==> config.mk <==
export PLATFORM = asap7
export DESIGN_NAME = uart_tx_stream
export DESIGN_NICKNAME = d
export VERILOG_FILES = /design/src/rtl/uart_pkg.sv /design/src/rtl/bsg_fifo_1r1w_small.sv /design/src/rtl/uart_tx_stream.sv
export SDC_FILE = /design/constraint.sdc
export NUM_CORES = 1
export LEC_CHECK = 0
export BUFFER_PORTS_ARGS = -buffer_cell BUFx2_ASAP7_75t_R
export CORE_ASPECT_RATIO = 1.4
export CORE_MARGIN = 1
export CORE_UTILIZATION = 56
export CORNER = BC
export DETAILED_ROUTE_END_ITERATION = 10
export GPL_ROUTABILITY_DRIVEN = 1
export PLACE_DENSITY = 0.78
export SLEW_MARGIN = 20
export SYNTH_ARGS = -nofsm -noshare
export SYNTH_HDL_FRONTEND = slang
export SYNTH_SLANG_ARGS = --single-unit
export TNS_END_PERCENT = 1
==> constraint.sdc <==
# times in ps, capacitances in fF
create_clock -name clk_i -period 320 [get_ports clk_i]
set_input_delay 64 -clock clk_i [delete_from_list [all_inputs] [get_ports clk_i]]
set_output_delay 64 -clock clk_i [all_outputs]
set_load 1 [all_outputs]
==> src/rtl/uart_pkg.sv <==
// Shared types and helpers for the buffered UART transmitter.
//   uart_parity_e    parity mode carried on parity_i (codes 5-7 decode to none)
//   uart_tx_state_e  transmitter FSM states
//   uart_parity_decode / uart_clamp_data_bits / uart_parity_bit
//                    normalise raw configuration inputs and compute the parity bit
package uart_pkg;

    typedef enum logic [2:0] {
        e_parity_none  = 3'd0,
        e_parity_even  = 3'd1,
        e_parity_odd   = 3'd2,
        e_parity_mark  = 3'd3,
        e_parity_space = 3'd4
    } uart_parity_e;

    typedef enum logic [2:0] {
        e_idle,
        e_start,
        e_data,
        e_parity,
        e_stop,
        e_break,
        e_break_guard
    } uart_tx_state_e;

    localparam logic [3:0] uart_min_data_bits_lp = 4'd5;
    localparam logic [3:0] uart_max_data_bits_lp = 4'd9;

    // Unused encodings fall back to no parity.
    function automatic uart_parity_e uart_parity_decode(input logic [2:0] code);
        uart_parity_e mode;
        case (code)
            3'd1:    mode = e_parity_even;
            3'd2:    mode = e_parity_odd;
            3'd3:    mode = e_parity_mark;
            3'd4:    mode = e_parity_space;
            default: mode = e_parity_none;
        endcase
        return mode;
    endfunction

    function automatic logic [3:0] uart_clamp_data_bits(input logic [3:0] n);
        logic [3:0] r;
        if (n < uart_min_data_bits_lp)      r = uart_min_data_bits_lp;
        else if (n > uart_max_data_bits_lp) r = uart_max_data_bits_lp;
        else                                r = n;
        return r;
    endfunction

    // Parity covers only the nbits data bits actually sent.
    function automatic logic uart_parity_bit(input uart_parity_e mode,
                                             input logic [8:0]   data,
                                             input logic [3:0]   nbits);
        logic x;
        logic p;
        x = 1'b0;
        for (int i = 0; i < 9; i++) begin
            if (4'(i) < nbits) x = x ^ data[i];
        end
        case (mode)
            e_parity_even: p = x;
            e_parity_odd:  p = ~x;
            e_parity_mark: p = 1'b1;
            default:       p = 1'b0;
        endcase
        return p;
    endfunction

endpackage

==> src/rtl/bsg_fifo_1r1w_small.sv <==
// Small single-clock FIFO with valid/ready enqueue and valid/yumi dequeue.
//   clk_i, reset_i  clock and synchronous active-high reset (flushes contents)
//   v_i, data_i     enqueue request and word; accepted when v_i & ready_o
//   ready_o         not full; independent of a same-cycle dequeue
//   v_o, data_o     head word valid (non-empty) and head word
//   yumi_i          consume head word (only meaningful while v_o)
//   count_o         number of words held
module bsg_fifo_1r1w_small #(
    parameter  int els_p          = 16,
    parameter  int width_p        = 9,
    localparam int ptr_width_lp   = (els_p > 1) ? $clog2(els_p) : 1,
    localparam int count_width_lp = $clog2(els_p + 1)
) (
    input  logic                      clk_i,
    input  logic                      reset_i,
    input  logic                      v_i,
    input  logic [width_p-1:0]        data_i,
    output logic                      ready_o,
    output logic                      v_o,
    output logic [width_p-1:0]        data_o,
    input  logic                      yumi_i,
    output logic [count_width_lp-1:0] count_o
);

    logic [width_p-1:0]        mem_q [els_p];
    logic [ptr_width_lp-1:0]   wr_ptr_q, wr_ptr_d;
    logic [ptr_width_lp-1:0]   rd_ptr_q, rd_ptr_d;
    logic [count_width_lp-1:0] count_q, count_d;
    logic                      enq, deq;

    function automatic logic [ptr_width_lp-1:0] next_ptr(input logic [ptr_width_lp-1:0] p);
        return (p == ptr_width_lp'(els_p - 1)) ? '0 : p + ptr_width_lp'(1);
    endfunction

    assign ready_o = (count_q != count_width_lp'(els_p));
    assign v_o     = (count_q != '0);
    assign data_o  = mem_q[rd_ptr_q];
    assign count_o = count_q;
    assign enq     = v_i & ready_o;
    assign deq     = yumi_i & v_o;

    always_comb begin
        // NOTE: every signal assigned here gets a default first, so no path leaves it unassigned and no latch is inferred.
        wr_ptr_d = wr_ptr_q;
        rd_ptr_d = rd_ptr_q;
        count_d  = count_q;
        if (enq) wr_ptr_d = next_ptr(wr_ptr_q);
        if (deq) rd_ptr_d = next_ptr(rd_ptr_q);
        case ({enq, deq})
            2'b10:   count_d = count_q + count_width_lp'(1);
            2'b01:   count_d = count_q - count_width_lp'(1);
            default: count_d = count_q;
        endcase
    end

    // NOTE: sequential state uses non-blocking assignments so every flop samples pre-edge values regardless of block order.
    always_ff @(posedge clk_i) begin
        if (reset_i) begin
            wr_ptr_q <= '0;
            rd_ptr_q <= '0;
            count_q  <= '0;
        end else begin
            wr_ptr_q <= wr_ptr_d;
            rd_ptr_q <= rd_ptr_d;
            count_q  <= count_d;
        end
    end

    // NOTE: storage is deliberately not reset; the pointers and count define which entries are meaningful.
    always_ff @(posedge clk_i) begin
        if (enq) mem_q[wr_ptr_q] <= data_i;
    end

endmodule

==> src/rtl/uart_tx_stream.sv <==
// Buffered UART transmitter with runtime frame format.
//   clk_i, reset_i   clock and synchronous active-high reset
//   div_i            clocks per bit (0 behaves as 1)
//   data_bits_i      data bits per frame, clamped to 5..9
//   parity_i         uart_parity_e code (5-7 -> none)
//   stop_bits_i      0 = one stop bit, 1 = two stop bits
//   break_i          level request to hold the line low
//   data_i, v_i      word to send and its valid; accepted when v_i & ready_and_o
//   ready_and_o      FIFO not full (low during reset)
//   tx_o             registered serial line, idle high
//   busy_o           frame/break activity or queued words
//   done_o           one-cycle pulse per completed frame
//   fifo_count_o     words waiting in the FIFO
module uart_tx_stream
    import uart_pkg::*;
#(
    parameter  int fifo_els_p      = 16,
    parameter  int max_data_bits_p = 9,
    parameter  int div_width_p     = 16,
    localparam int count_width_lp  = $clog2(fifo_els_p + 1)
) (
    input  logic                       clk_i,
    input  logic                       reset_i,
    input  logic [div_width_p-1:0]     div_i,
    input  logic [3:0]                 data_bits_i,
    input  logic [2:0]                 parity_i,
    input  logic                       stop_bits_i,
    input  logic                       break_i,
    input  logic [max_data_bits_p-1:0] data_i,
    input  logic                       v_i,
    output logic                       ready_and_o,
    output logic                       tx_o,
    output logic                       busy_o,
    output logic                       done_o,
    output logic [count_width_lp-1:0]  fifo_count_o
);

    logic                       fifo_ready, fifo_v, fifo_yumi;
    logic [max_data_bits_p-1:0] fifo_data;

    bsg_fifo_1r1w_small #(
        .els_p   (fifo_els_p),
        .width_p (max_data_bits_p)
    ) fifo (
        .clk_i   (clk_i),
        .reset_i (reset_i),
        .v_i     (v_i),
        .data_i  (data_i),
        .ready_o (fifo_ready),
        .v_o     (fifo_v),
        .data_o  (fifo_data),
        .yumi_i  (fifo_yumi),
        .count_o (fifo_count_o)
    );

    uart_tx_state_e             state_q, state_d;
    logic                       tx_q, tx_d;
    logic                       done_q, done_d;
    logic [div_width_p-1:0]     clk_cnt_q, clk_cnt_d;
    logic [3:0]                 bit_cnt_q, bit_cnt_d;
    logic [max_data_bits_p-1:0] shift_q, shift_d;
    logic [div_width_p-1:0]     div_q, div_d;
    logic                       stop2_q, stop2_d;
    logic                       parity_en_q, parity_en_d;
    logic                       parity_bit_q, parity_bit_d;

    logic [div_width_p-1:0]     div_eff;
    logic [3:0]                 nbits_eff;
    uart_parity_e               parity_eff;
    logic                       launch;
    logic                       launch_ok;
    logic                       bit_end;

    assign div_eff    = (div_i == '0) ? div_width_p'(1) : div_i;
    assign nbits_eff  = uart_clamp_data_bits(data_bits_i);
    assign parity_eff = uart_parity_decode(parity_i);
    assign launch_ok  = fifo_v & ~break_i;
    assign bit_end    = (clk_cnt_q == '0);

    assign ready_and_o = fifo_ready & ~reset_i;
    assign tx_o        = tx_q;
    assign done_o      = done_q;
    assign busy_o      = (state_q != e_idle) | fifo_v;

    always_comb begin
        state_d      = state_q;
        tx_d         = tx_q;
        done_d       = 1'b0;
        clk_cnt_d    = clk_cnt_q;
        bit_cnt_d    = bit_cnt_q;
        shift_d      = shift_q;
        div_d        = div_q;
        stop2_d      = stop2_q;
        parity_en_d  = parity_en_q;
        parity_bit_d = parity_bit_q;
        fifo_yumi    = 1'b0;
        launch       = 1'b0;

        // Within a bit period only the counter moves; state changes happen at bit_end.
        if (!bit_end && state_q != e_idle && state_q != e_break) begin
            clk_cnt_d = clk_cnt_q - div_width_p'(1);
        end

        case (state_q)
            e_idle: begin
                tx_d = 1'b1;
                if (break_i) begin
                    state_d = e_break;
                    tx_d    = 1'b0;
                    div_d   = div_eff;
                end else if (fifo_v) begin
                    launch = 1'b1;
                end
            end

            e_start: begin
                if (bit_end) begin
                    state_d   = e_data;
                    tx_d      = shift_q[0];
                    shift_d   = shift_q >> 1;
                    clk_cnt_d = div_q - div_width_p'(1);
                end
            end

            e_data: begin
                if (bit_end) begin
                    clk_cnt_d = div_q - div_width_p'(1);
                    if (bit_cnt_q != 4'd0) begin
                        bit_cnt_d = bit_cnt_q - 4'd1;
                        tx_d      = shift_q[0];
                        shift_d   = shift_q >> 1;
                    end else if (parity_en_q) begin
                        state_d = e_parity;
                        tx_d    = parity_bit_q;
                    end else begin
                        state_d   = e_stop;
                        tx_d      = 1'b1;
                        bit_cnt_d = {3'b000, stop2_q};
                    end
                end
            end

            e_parity: begin
                if (bit_end) begin
                    state_d   = e_stop;
                    tx_d      = 1'b1;
                    bit_cnt_d = {3'b000, stop2_q};
                    clk_cnt_d = div_q - div_width_p'(1);
                end
            end

            e_stop: begin
                if (bit_end) begin
                    if (bit_cnt_q != 4'd0) begin
                        bit_cnt_d = bit_cnt_q - 4'd1;
                        clk_cnt_d = div_q - div_width_p'(1);
                    end else begin
                        done_d = 1'b1;
                        // Chaining straight into the next start bit keeps frames gap-free.
                        if (launch_ok) launch = 1'b1;
                        else           state_d = e_idle;
                    end
                end
            end

            e_break: begin
                tx_d = 1'b0;
                if (!break_i) begin
                    state_d   = e_break_guard;
                    tx_d      = 1'b1;
                    clk_cnt_d = div_q - div_width_p'(1);
                end
            end

            e_break_guard: begin
                if (bit_end) begin
                    // Passing through idle would stretch the mark by a cycle, so launch directly.
                    if (launch_ok) launch = 1'b1;
                    else           state_d = e_idle;
                end
            end

            default: begin
                state_d = e_idle;
                tx_d    = 1'b1;
            end
        endcase

        // Frame launch: pop the head word and freeze the current configuration for the whole frame.
        if (launch) begin
            fifo_yumi    = 1'b1;
            state_d      = e_start;
            tx_d         = 1'b0;
            div_d        = div_eff;
            clk_cnt_d    = div_eff - div_width_p'(1);
            bit_cnt_d    = nbits_eff - 4'd1;
            shift_d      = fifo_data;
            stop2_d      = stop_bits_i;
            parity_en_d  = (parity_eff != e_parity_none);
            parity_bit_d = uart_parity_bit(parity_eff, fifo_data, nbits_eff);
        end
    end

    always_ff @(posedge clk_i) begin
        if (reset_i) begin
            state_q      <= e_idle;
            tx_q         <= 1'b1;
            done_q       <= 1'b0;
            clk_cnt_q    <= '0;
            bit_cnt_q    <= '0;
            shift_q      <= '0;
            div_q        <= div_width_p'(1);
            stop2_q      <= 1'b0;
            parity_en_q  <= 1'b0;
            parity_bit_q <= 1'b0;
        end else begin
            state_q      <= state_d;
            tx_q         <= tx_d;
            done_q       <= done_d;
            clk_cnt_q    <= clk_cnt_d;
            bit_cnt_q    <= bit_cnt_d;
            shift_q      <= shift_d;
            div_q        <= div_d;
            stop2_q      <= stop2_d;
            parity_en_q  <= parity_en_d;
            parity_bit_q <= parity_bit_d;
        end
    end

endmodule

==> out/results.ini, run 1 <==
[run_status]
status = finished clean

[place]
portBuffers = 45
hpwl_um = 2184
dp_slack_ps = 2.570
gp_congestion = 0.5778
dp.cells = 1463

[timing]
drv_slew = 0
fin_skew_ps = 6.289
tightestPinTransition_ps = 134.8
finalSetupViolCount = 0
rsz0062_at_grt = no
setup_tns_ps = 0
setup_ws_ps = 8.858
hold_viol = 0
maxSlewHeadroom = 0.5786
holdWs_ps = 15.95
clock.fmax_ghz = 3.214
period_share = 0.9723
period_needed_ps = 311.1

[cells_and_area]
layout_common_cells = DFFHQNx1 (212), AO21x1 (179), NOR2x1 (168)
drive_gt1_frac = 0.2881
finalNonFillerCells = 1505
syn_to_final_growth_pct = 7.617
final_common_cell = DFFHQNx1
fin_nets = 1381
final.fill_count = 1538
n_antenna_cell = 0

[logic_synthesis]
ys_seq_elements = 214
synthFlopType = DFFHQNx1
ys_seq_area_frac = 0.3840
synth_nets = 1340
syn_area_per_cell_sq_um = 0.1249
async_flop_share = 0
synthDistinctLibCells = 41
yosysWarnings = 1
syn_inst = 1301
syn_area_sq_um = 162.5

[min_path]
hp-start = div_i[8]
hold_path_class = in -> reg

[route]
vias_per_cell = 7.310
drc = 0
dr_total_vias = 11000
post_drt_wl_per_cell_um = 2.067
wl_m3_um = 1713
drt_iter0_markers = 299
wl_m2_um = 1095
first_pass_iters = 4
wirelength_um = 3111
m4WireLength_um = 237
ant_nets = 0

[critical_path]
worstPathArrival_ps = 378
critPathBufInv = 1
path_cells = BUFx6f > OA211x2 > OA33x2 > NAND3x1 > OA211x2 > AO21x1 > AND3x2 > NOR3x1 > OA21x2 > OA211x2 > AO21x2
critPathKind = reg -> reg
start_kind = flop
rrSetupSlack_ps = 9
end_kind = flop
cp.required_ps = 387
path_common_cell = OA211x2
slowest_stage = DFFHQNx2
slowest_delay_ps = 48
path_max_fanout = 42
cp_top_family = compound AO/OA/AOI/OAI gates

[pwr]
power_mw = 4.774
power_density_nw_per_um2 = 27290
vdd_drop_max_uv = 8200
power.leakage_nw = 116.2

[clocking]
cts_tree = built
clk_pin_slew_ps = 13
h-tree-depth = 1
clockBufferDepth = 3
cts_buffers = 24
clkLatencyLatePin_ps = 72
cts.sinks = 214
cts_root_buffer = BUFx4

[global_routing]
first_global_vias = 10140
grt_overflow = 0
grt_pass1_wl_um = 4906
grt_max_degree = 43
grt_usage = 0.1030

[floorplan]
fp.dieH_um = 22.16
ios = 46
num_rows = 74
start_util = 0.5663
core_sq_um = 287.0
die_w_um = 16.40
die_area_sq_um = 363.3

[run]
cap_violations = 0

-- sequential cells by signal (all words and copies together), names as in the netlist, named ones only --
| signal | count |
|---|---|
| fifo.rd_ptr_q | 4 |
| div_q | 16 |
| parity_bit_q | 1 |
| done_o | 1 |
| stop2_q | 1 |
| shift_q | 9 |
| parity_en_q | 1 |
| fifo.wr_ptr_q | 4 |
| bit_cnt_q | 4 |
| fifo.mem_q | 144 |
| clk_cnt_q | 16 |
| state_q | 3 |
| fifo.count_o | 5 |
| tx_o | 1 |
-- area by class of cell --
type	count	area (sq um)	area share
flip-flops and latches	214	62.43	0.3570
clock buffers	41	6.138	0.03509
inverters	118	5.190	0.02968
multi-input cells	879	88.00	0.5032
repair buffers	105	8.821	0.05043
well taps	148	4.316	0.02467
-- power by group --
part	switching, mW	internal (mW)
logic	1.05	1.23
registers	0.208	1.46
clock network	0.353	0.477
-- synthesized netlist by cell type, types with 2 or more instances --
cell type	count	share of area
XNOR2x2	29	0.029
AOI21x1	8	0.0057
BUFx2	77	0.035
NAND2x1	125	0.067
INVx1	117	0.031
AND5x1	6	0.0043
NOR3x1	4	0.0039
DFFHQNx1	214	0.38
AO221x1	3	0.0027
NAND2x2	2	0.0018
AND2x2	27	0.015
AO32x1	7	0.0050
AND3x2	3	0.0019
NOR2x1	168	0.090
OR5x1	2	0.0014
OAI21x1	14	0.010
XOR2x2	16	0.016
OA21x2	27	0.017
OA33x2	6	0.0054
FAx1	2	0.0025
AND3x1	57	0.031
AOI211x1	8	0.0086
OR3x1	44	0.024
OA22x2	3	0.0027
AO222x2	2	0.0022
OR4x1	2	0.0013
OA211x2	108	0.078
AO21x1	180	0.097
BUFx6f	4	0.0036
OR3x2	2	0.0013
AND4x1	4	0.0025
OAI22x1	4	0.0036
BUFx3	8	0.0043
OR2x2	11	0.0059
-- per-layer routing --
| metal | share of wire | track usage | vias to the layer above |
|---|---|---|---|
| M1 | - | - | 4477 |
| M2 | 0.35 | 0.2149 | 5969 |
| M3 | 0.55 | 0.2433 | 509 |
| M4 | 0.076 | 0.01595 | 47 |
| M5 | 0.021 | 0.01925 | 0 |
| M6 | 0 | 0 | 0 |
| M7 | 0 | 0 | - |
-- worst paths after layout --
check | end | depth (start not counted)
max | parity_bit_q | 11
min | div_q[8] | 2
max reg2reg | parity_bit_q | 11
min reg2reg | bit_cnt_q[2] | 2
-- cell families (layout without fill, tap and decap cells) --
group,Yosys count,after routing,share of synthesized area
AOI/OAI and AO/OA,371,371,0.2379
xor gates and xnor gates,45,45,0.04441
adders and majority gates,3,3,0.003319
buffers and inverters,208,264,0.07598
DFF,214,214,0.3840
and+or+nand+nor,460,460,0.2544
-- through the flow --
stage          cell area [sq um]  utilization
2_1_floorplan              162.7            -
4_1_cts                    174.7       0.6088
6_report                   174.9       0.6094
3_5_place_dp               168.6       0.5874
3_3_place_gp               168.6       0.5874
5_1_grt                    174.9       0.6094
-- what timing repair did --
item	CTS	global route
endpoints found under the hold margin	0	0
setup endpoints to repair	0	2
resized for setup	0	1
setup buffers	0	1
hold buffers	0	0
No activity file was read; power rests on OpenSTA's default activity.
==> inputs of run 2 (changes only) <==
- CORE_ASPECT_RATIO: 1.4 -> 1.75
==> run 2 against run 1 <==
Maximum frequency fell by 1.7%. Critical path depth rose by 1. Worst setup slack got worse by 5.4 ps. Highest routed layer unchanged.
==> out/results.ini, run 2 (synthesized netlist as in run 1, its figures left out) <==
[clocking]
cts.sinks = 214  ; unchanged
cts_hold_buf = 0  ; unchanged
cts_tree = built
cts_root_buffer = BUFx8
h-tree-depth = 1  ; unchanged
clockBufferDepth = 3  ; unchanged
cts_buffers = 12  ; -50%
clkLatencyLatePin_ps = 64  ; -8 ps
clk_pin_slew_ps = 26  ; +13 ps

[route]
wl_m3_um = 1860  ; +8.6%
m4WireLength_um = 211  ; -11%
drt_iter0_markers = 271  ; -9.4%
ant_nets = 0  ; unchanged
drc = 0  ; unchanged
first_pass_iters = 5  ; +1
post_drt_wl_per_cell_um = 2.166  ; +4.8%
vias_per_cell = 7.408  ; +1.3%
wirelength_um = 3242  ; +4.2%
dr_total_vias = 11090  ; +0.80%
wl_m2_um = 1110  ; +1.4%

[pwr]
switchingPower_mw = 1.618  ; +0.70%
power_density_nw_per_um2 = 26890  ; -1.5%
pwr-share-seq = 0.354  ; +0.005
clockPowerShare = 0.160  ; -0.014
pwr-share-comb = 0.485  ; +0.008
vdd_drop_max_uv = 7766  ; -5.3%
power.leakage_nw = 117.1  ; +0.78%
internal_power_mw = 3.075  ; -2.9%
swShare = 0.3448  ; +0.008185

[timing]
hold_viol = 0  ; unchanged
period_needed_ps = 316.6  ; +5.433 ps
setup_tns_ps = 0  ; unchanged
tightestPinTransition_ps = 131.7  ; -3.138 ps
clock.fmax_ghz = 3.159  ; -1.7%
setup_ws_ps = 3.425  ; -5.433 ps
finalSetupViolCount = 0  ; unchanged
fin_skew_ps = 8.161  ; +1.873 ps
rsz0062_at_grt = no
drv_slew = 0  ; unchanged
maxSlewHeadroom = 0.5884  ; +0.009808
period_share = 0.9893  ; +0.01698

[floorplan]
die_area_sq_um = 365.0  ; +0.47%
start_util = 0.5667  ; about the same
fp.dieH_um = 24.54  ; +11%
ios = 46  ; unchanged
num_rows = 83  ; +12%
die_w_um = 14.88  ; -9.3%
core_sq_um = 286.8  ; about the same

[cells_and_area]
final_common_cell = DFFHQNx1
fin_nets = 1364  ; -1.2%
drive_gt1_frac = 0.2750  ; -0.01315
multi_input_area_sq_um = 87.90  ; -0.12%
layout_common_cells = DFFHQNx1 (212), AO21x1 (179), NOR2x1 (168)
regMostFlops = fifo.mem_q
largest_register_ffs = 144  ; unchanged
syn_to_final_growth_pct = 7.374
n_antenna_cell = 0  ; unchanged
final.fill_count = 1493  ; -2.9%
top_regs = fifo.mem_q (144), clk_cnt_q (16), div_q (16)
finalNonFillerCells = 1497  ; -0.53%
area.sequential_sq_um = 62.43  ; unchanged

[global_routing]
grt_overflow = 0  ; unchanged
grt_max_degree = 42  ; -2.3%
grt_pass1_wl_um = 5026  ; +2.4%
grt_usage = 0.1040  ; +0.0009945
first_global_vias = 10120  ; -0.25%

[critical_path]
cp.required_ps = 371  ; -16 ps
critPathKind = reg -> reg
start_kind = flop
worstPathArrival_ps = 367  ; -11 ps
end_kind = flop
path_max_fanout = 3  ; -93%

[place]
dp.cells = 1473  ; +0.68%
gp_congestion = 0.5915  ; +2.4%
hpwl_um = 2312  ; +5.9%
dp_slack_ps = 2.283  ; -0.2866 ps
portBuffers = 45  ; unchanged

[run]
cap_violations = 0  ; unchanged

[min_path]
hold_path_class = in -> reg

[run_status]
status = finished clean

run 2: cell types whose count changed in the layout (fill, tap and decap cells not counted), sizes merged:
cell / before / now
INV: 118 / 119
BUF: 146 / 118
CKINVDC: 0 / 1
run 2: power groups by stage:
stage	combinational (mW)	clock, mW	sequential, mW
after floorplan	2.03	0	1.69
after global placement	2.23	0	1.70
after detailed placement	2.25	0	1.70
after CTS	2.26	0.755	1.67
after global routing	2.36	0.777	1.68
final	2.28	0.752	1.66
run 2: per-layer routing:
metal | up-vias | share of wire | track usage
M1 | 4434 | - | -
M2 | 6108 | 0.34 | 0.2056
M3 | 499 | 0.57 | 0.2573
M4 | 49 | 0.065 | 0.01355
M5 | 0 | 0.018 | 0.01794
M6 | 0 | 0 | 0
M7 | - | 0 | 0
run 2: final cells by class:
type | instances | area share
multi-input cells | 879 | 0.5037
flip-flops and latches | 214 | 0.3578
repair buffers | 100 | 0.05272
inverters | 118 | 0.02983
well taps | 166 | 0.02774
clock buffers | 18 | 0.02582
clock inverters | 2 | 0.002423
run 2: path summary, 6_finish.rpt:
kind                     from              end  slack (ps)  cells past startpoint
max              clk_cnt_q[4]  fifo.count_o[3]           3                     12
min                  div_i[2]         div_q[2]          21                      2
max reg2reg      clk_cnt_q[4]  fifo.count_o[3]           3                     12
min reg2reg  fifo.rd_ptr_q[2]             flop          45                      2
run 2: worst max-delay path, cell delays in order, from the launching register on:
cell      delay (ps)
DFFHQNx1          46
AND4x1            29
AND3x2            27
AND5x2            30
AO21x2            20
AND3x2            27
FAx1              19
INVx1             16
FAx1              21
AND3x1            16
AO21x1            16
XNOR2x2           20
AND2x2            14
run 2: stage by stage:
stage	util	total power, mW	hold WS [ps]	cell area [sq um]
finish	0.6085	4.693	20.78	174.5
global route	0.6085	4.818	23.24	174.5
floorplan	-	3.715	44.28	162.7
global placement	0.5892	3.934	45.22	169.0
detailed placement	0.5892	3.952	45.98	169.0
CTS	0.6064	4.681	24.55	173.9
run 2: timing repair:
item / 4_1_cts / 5_1_grt
setup endpoints to repair: 0 / 1
resized for setup: 0 / 1
setup buffers: 0 / 3
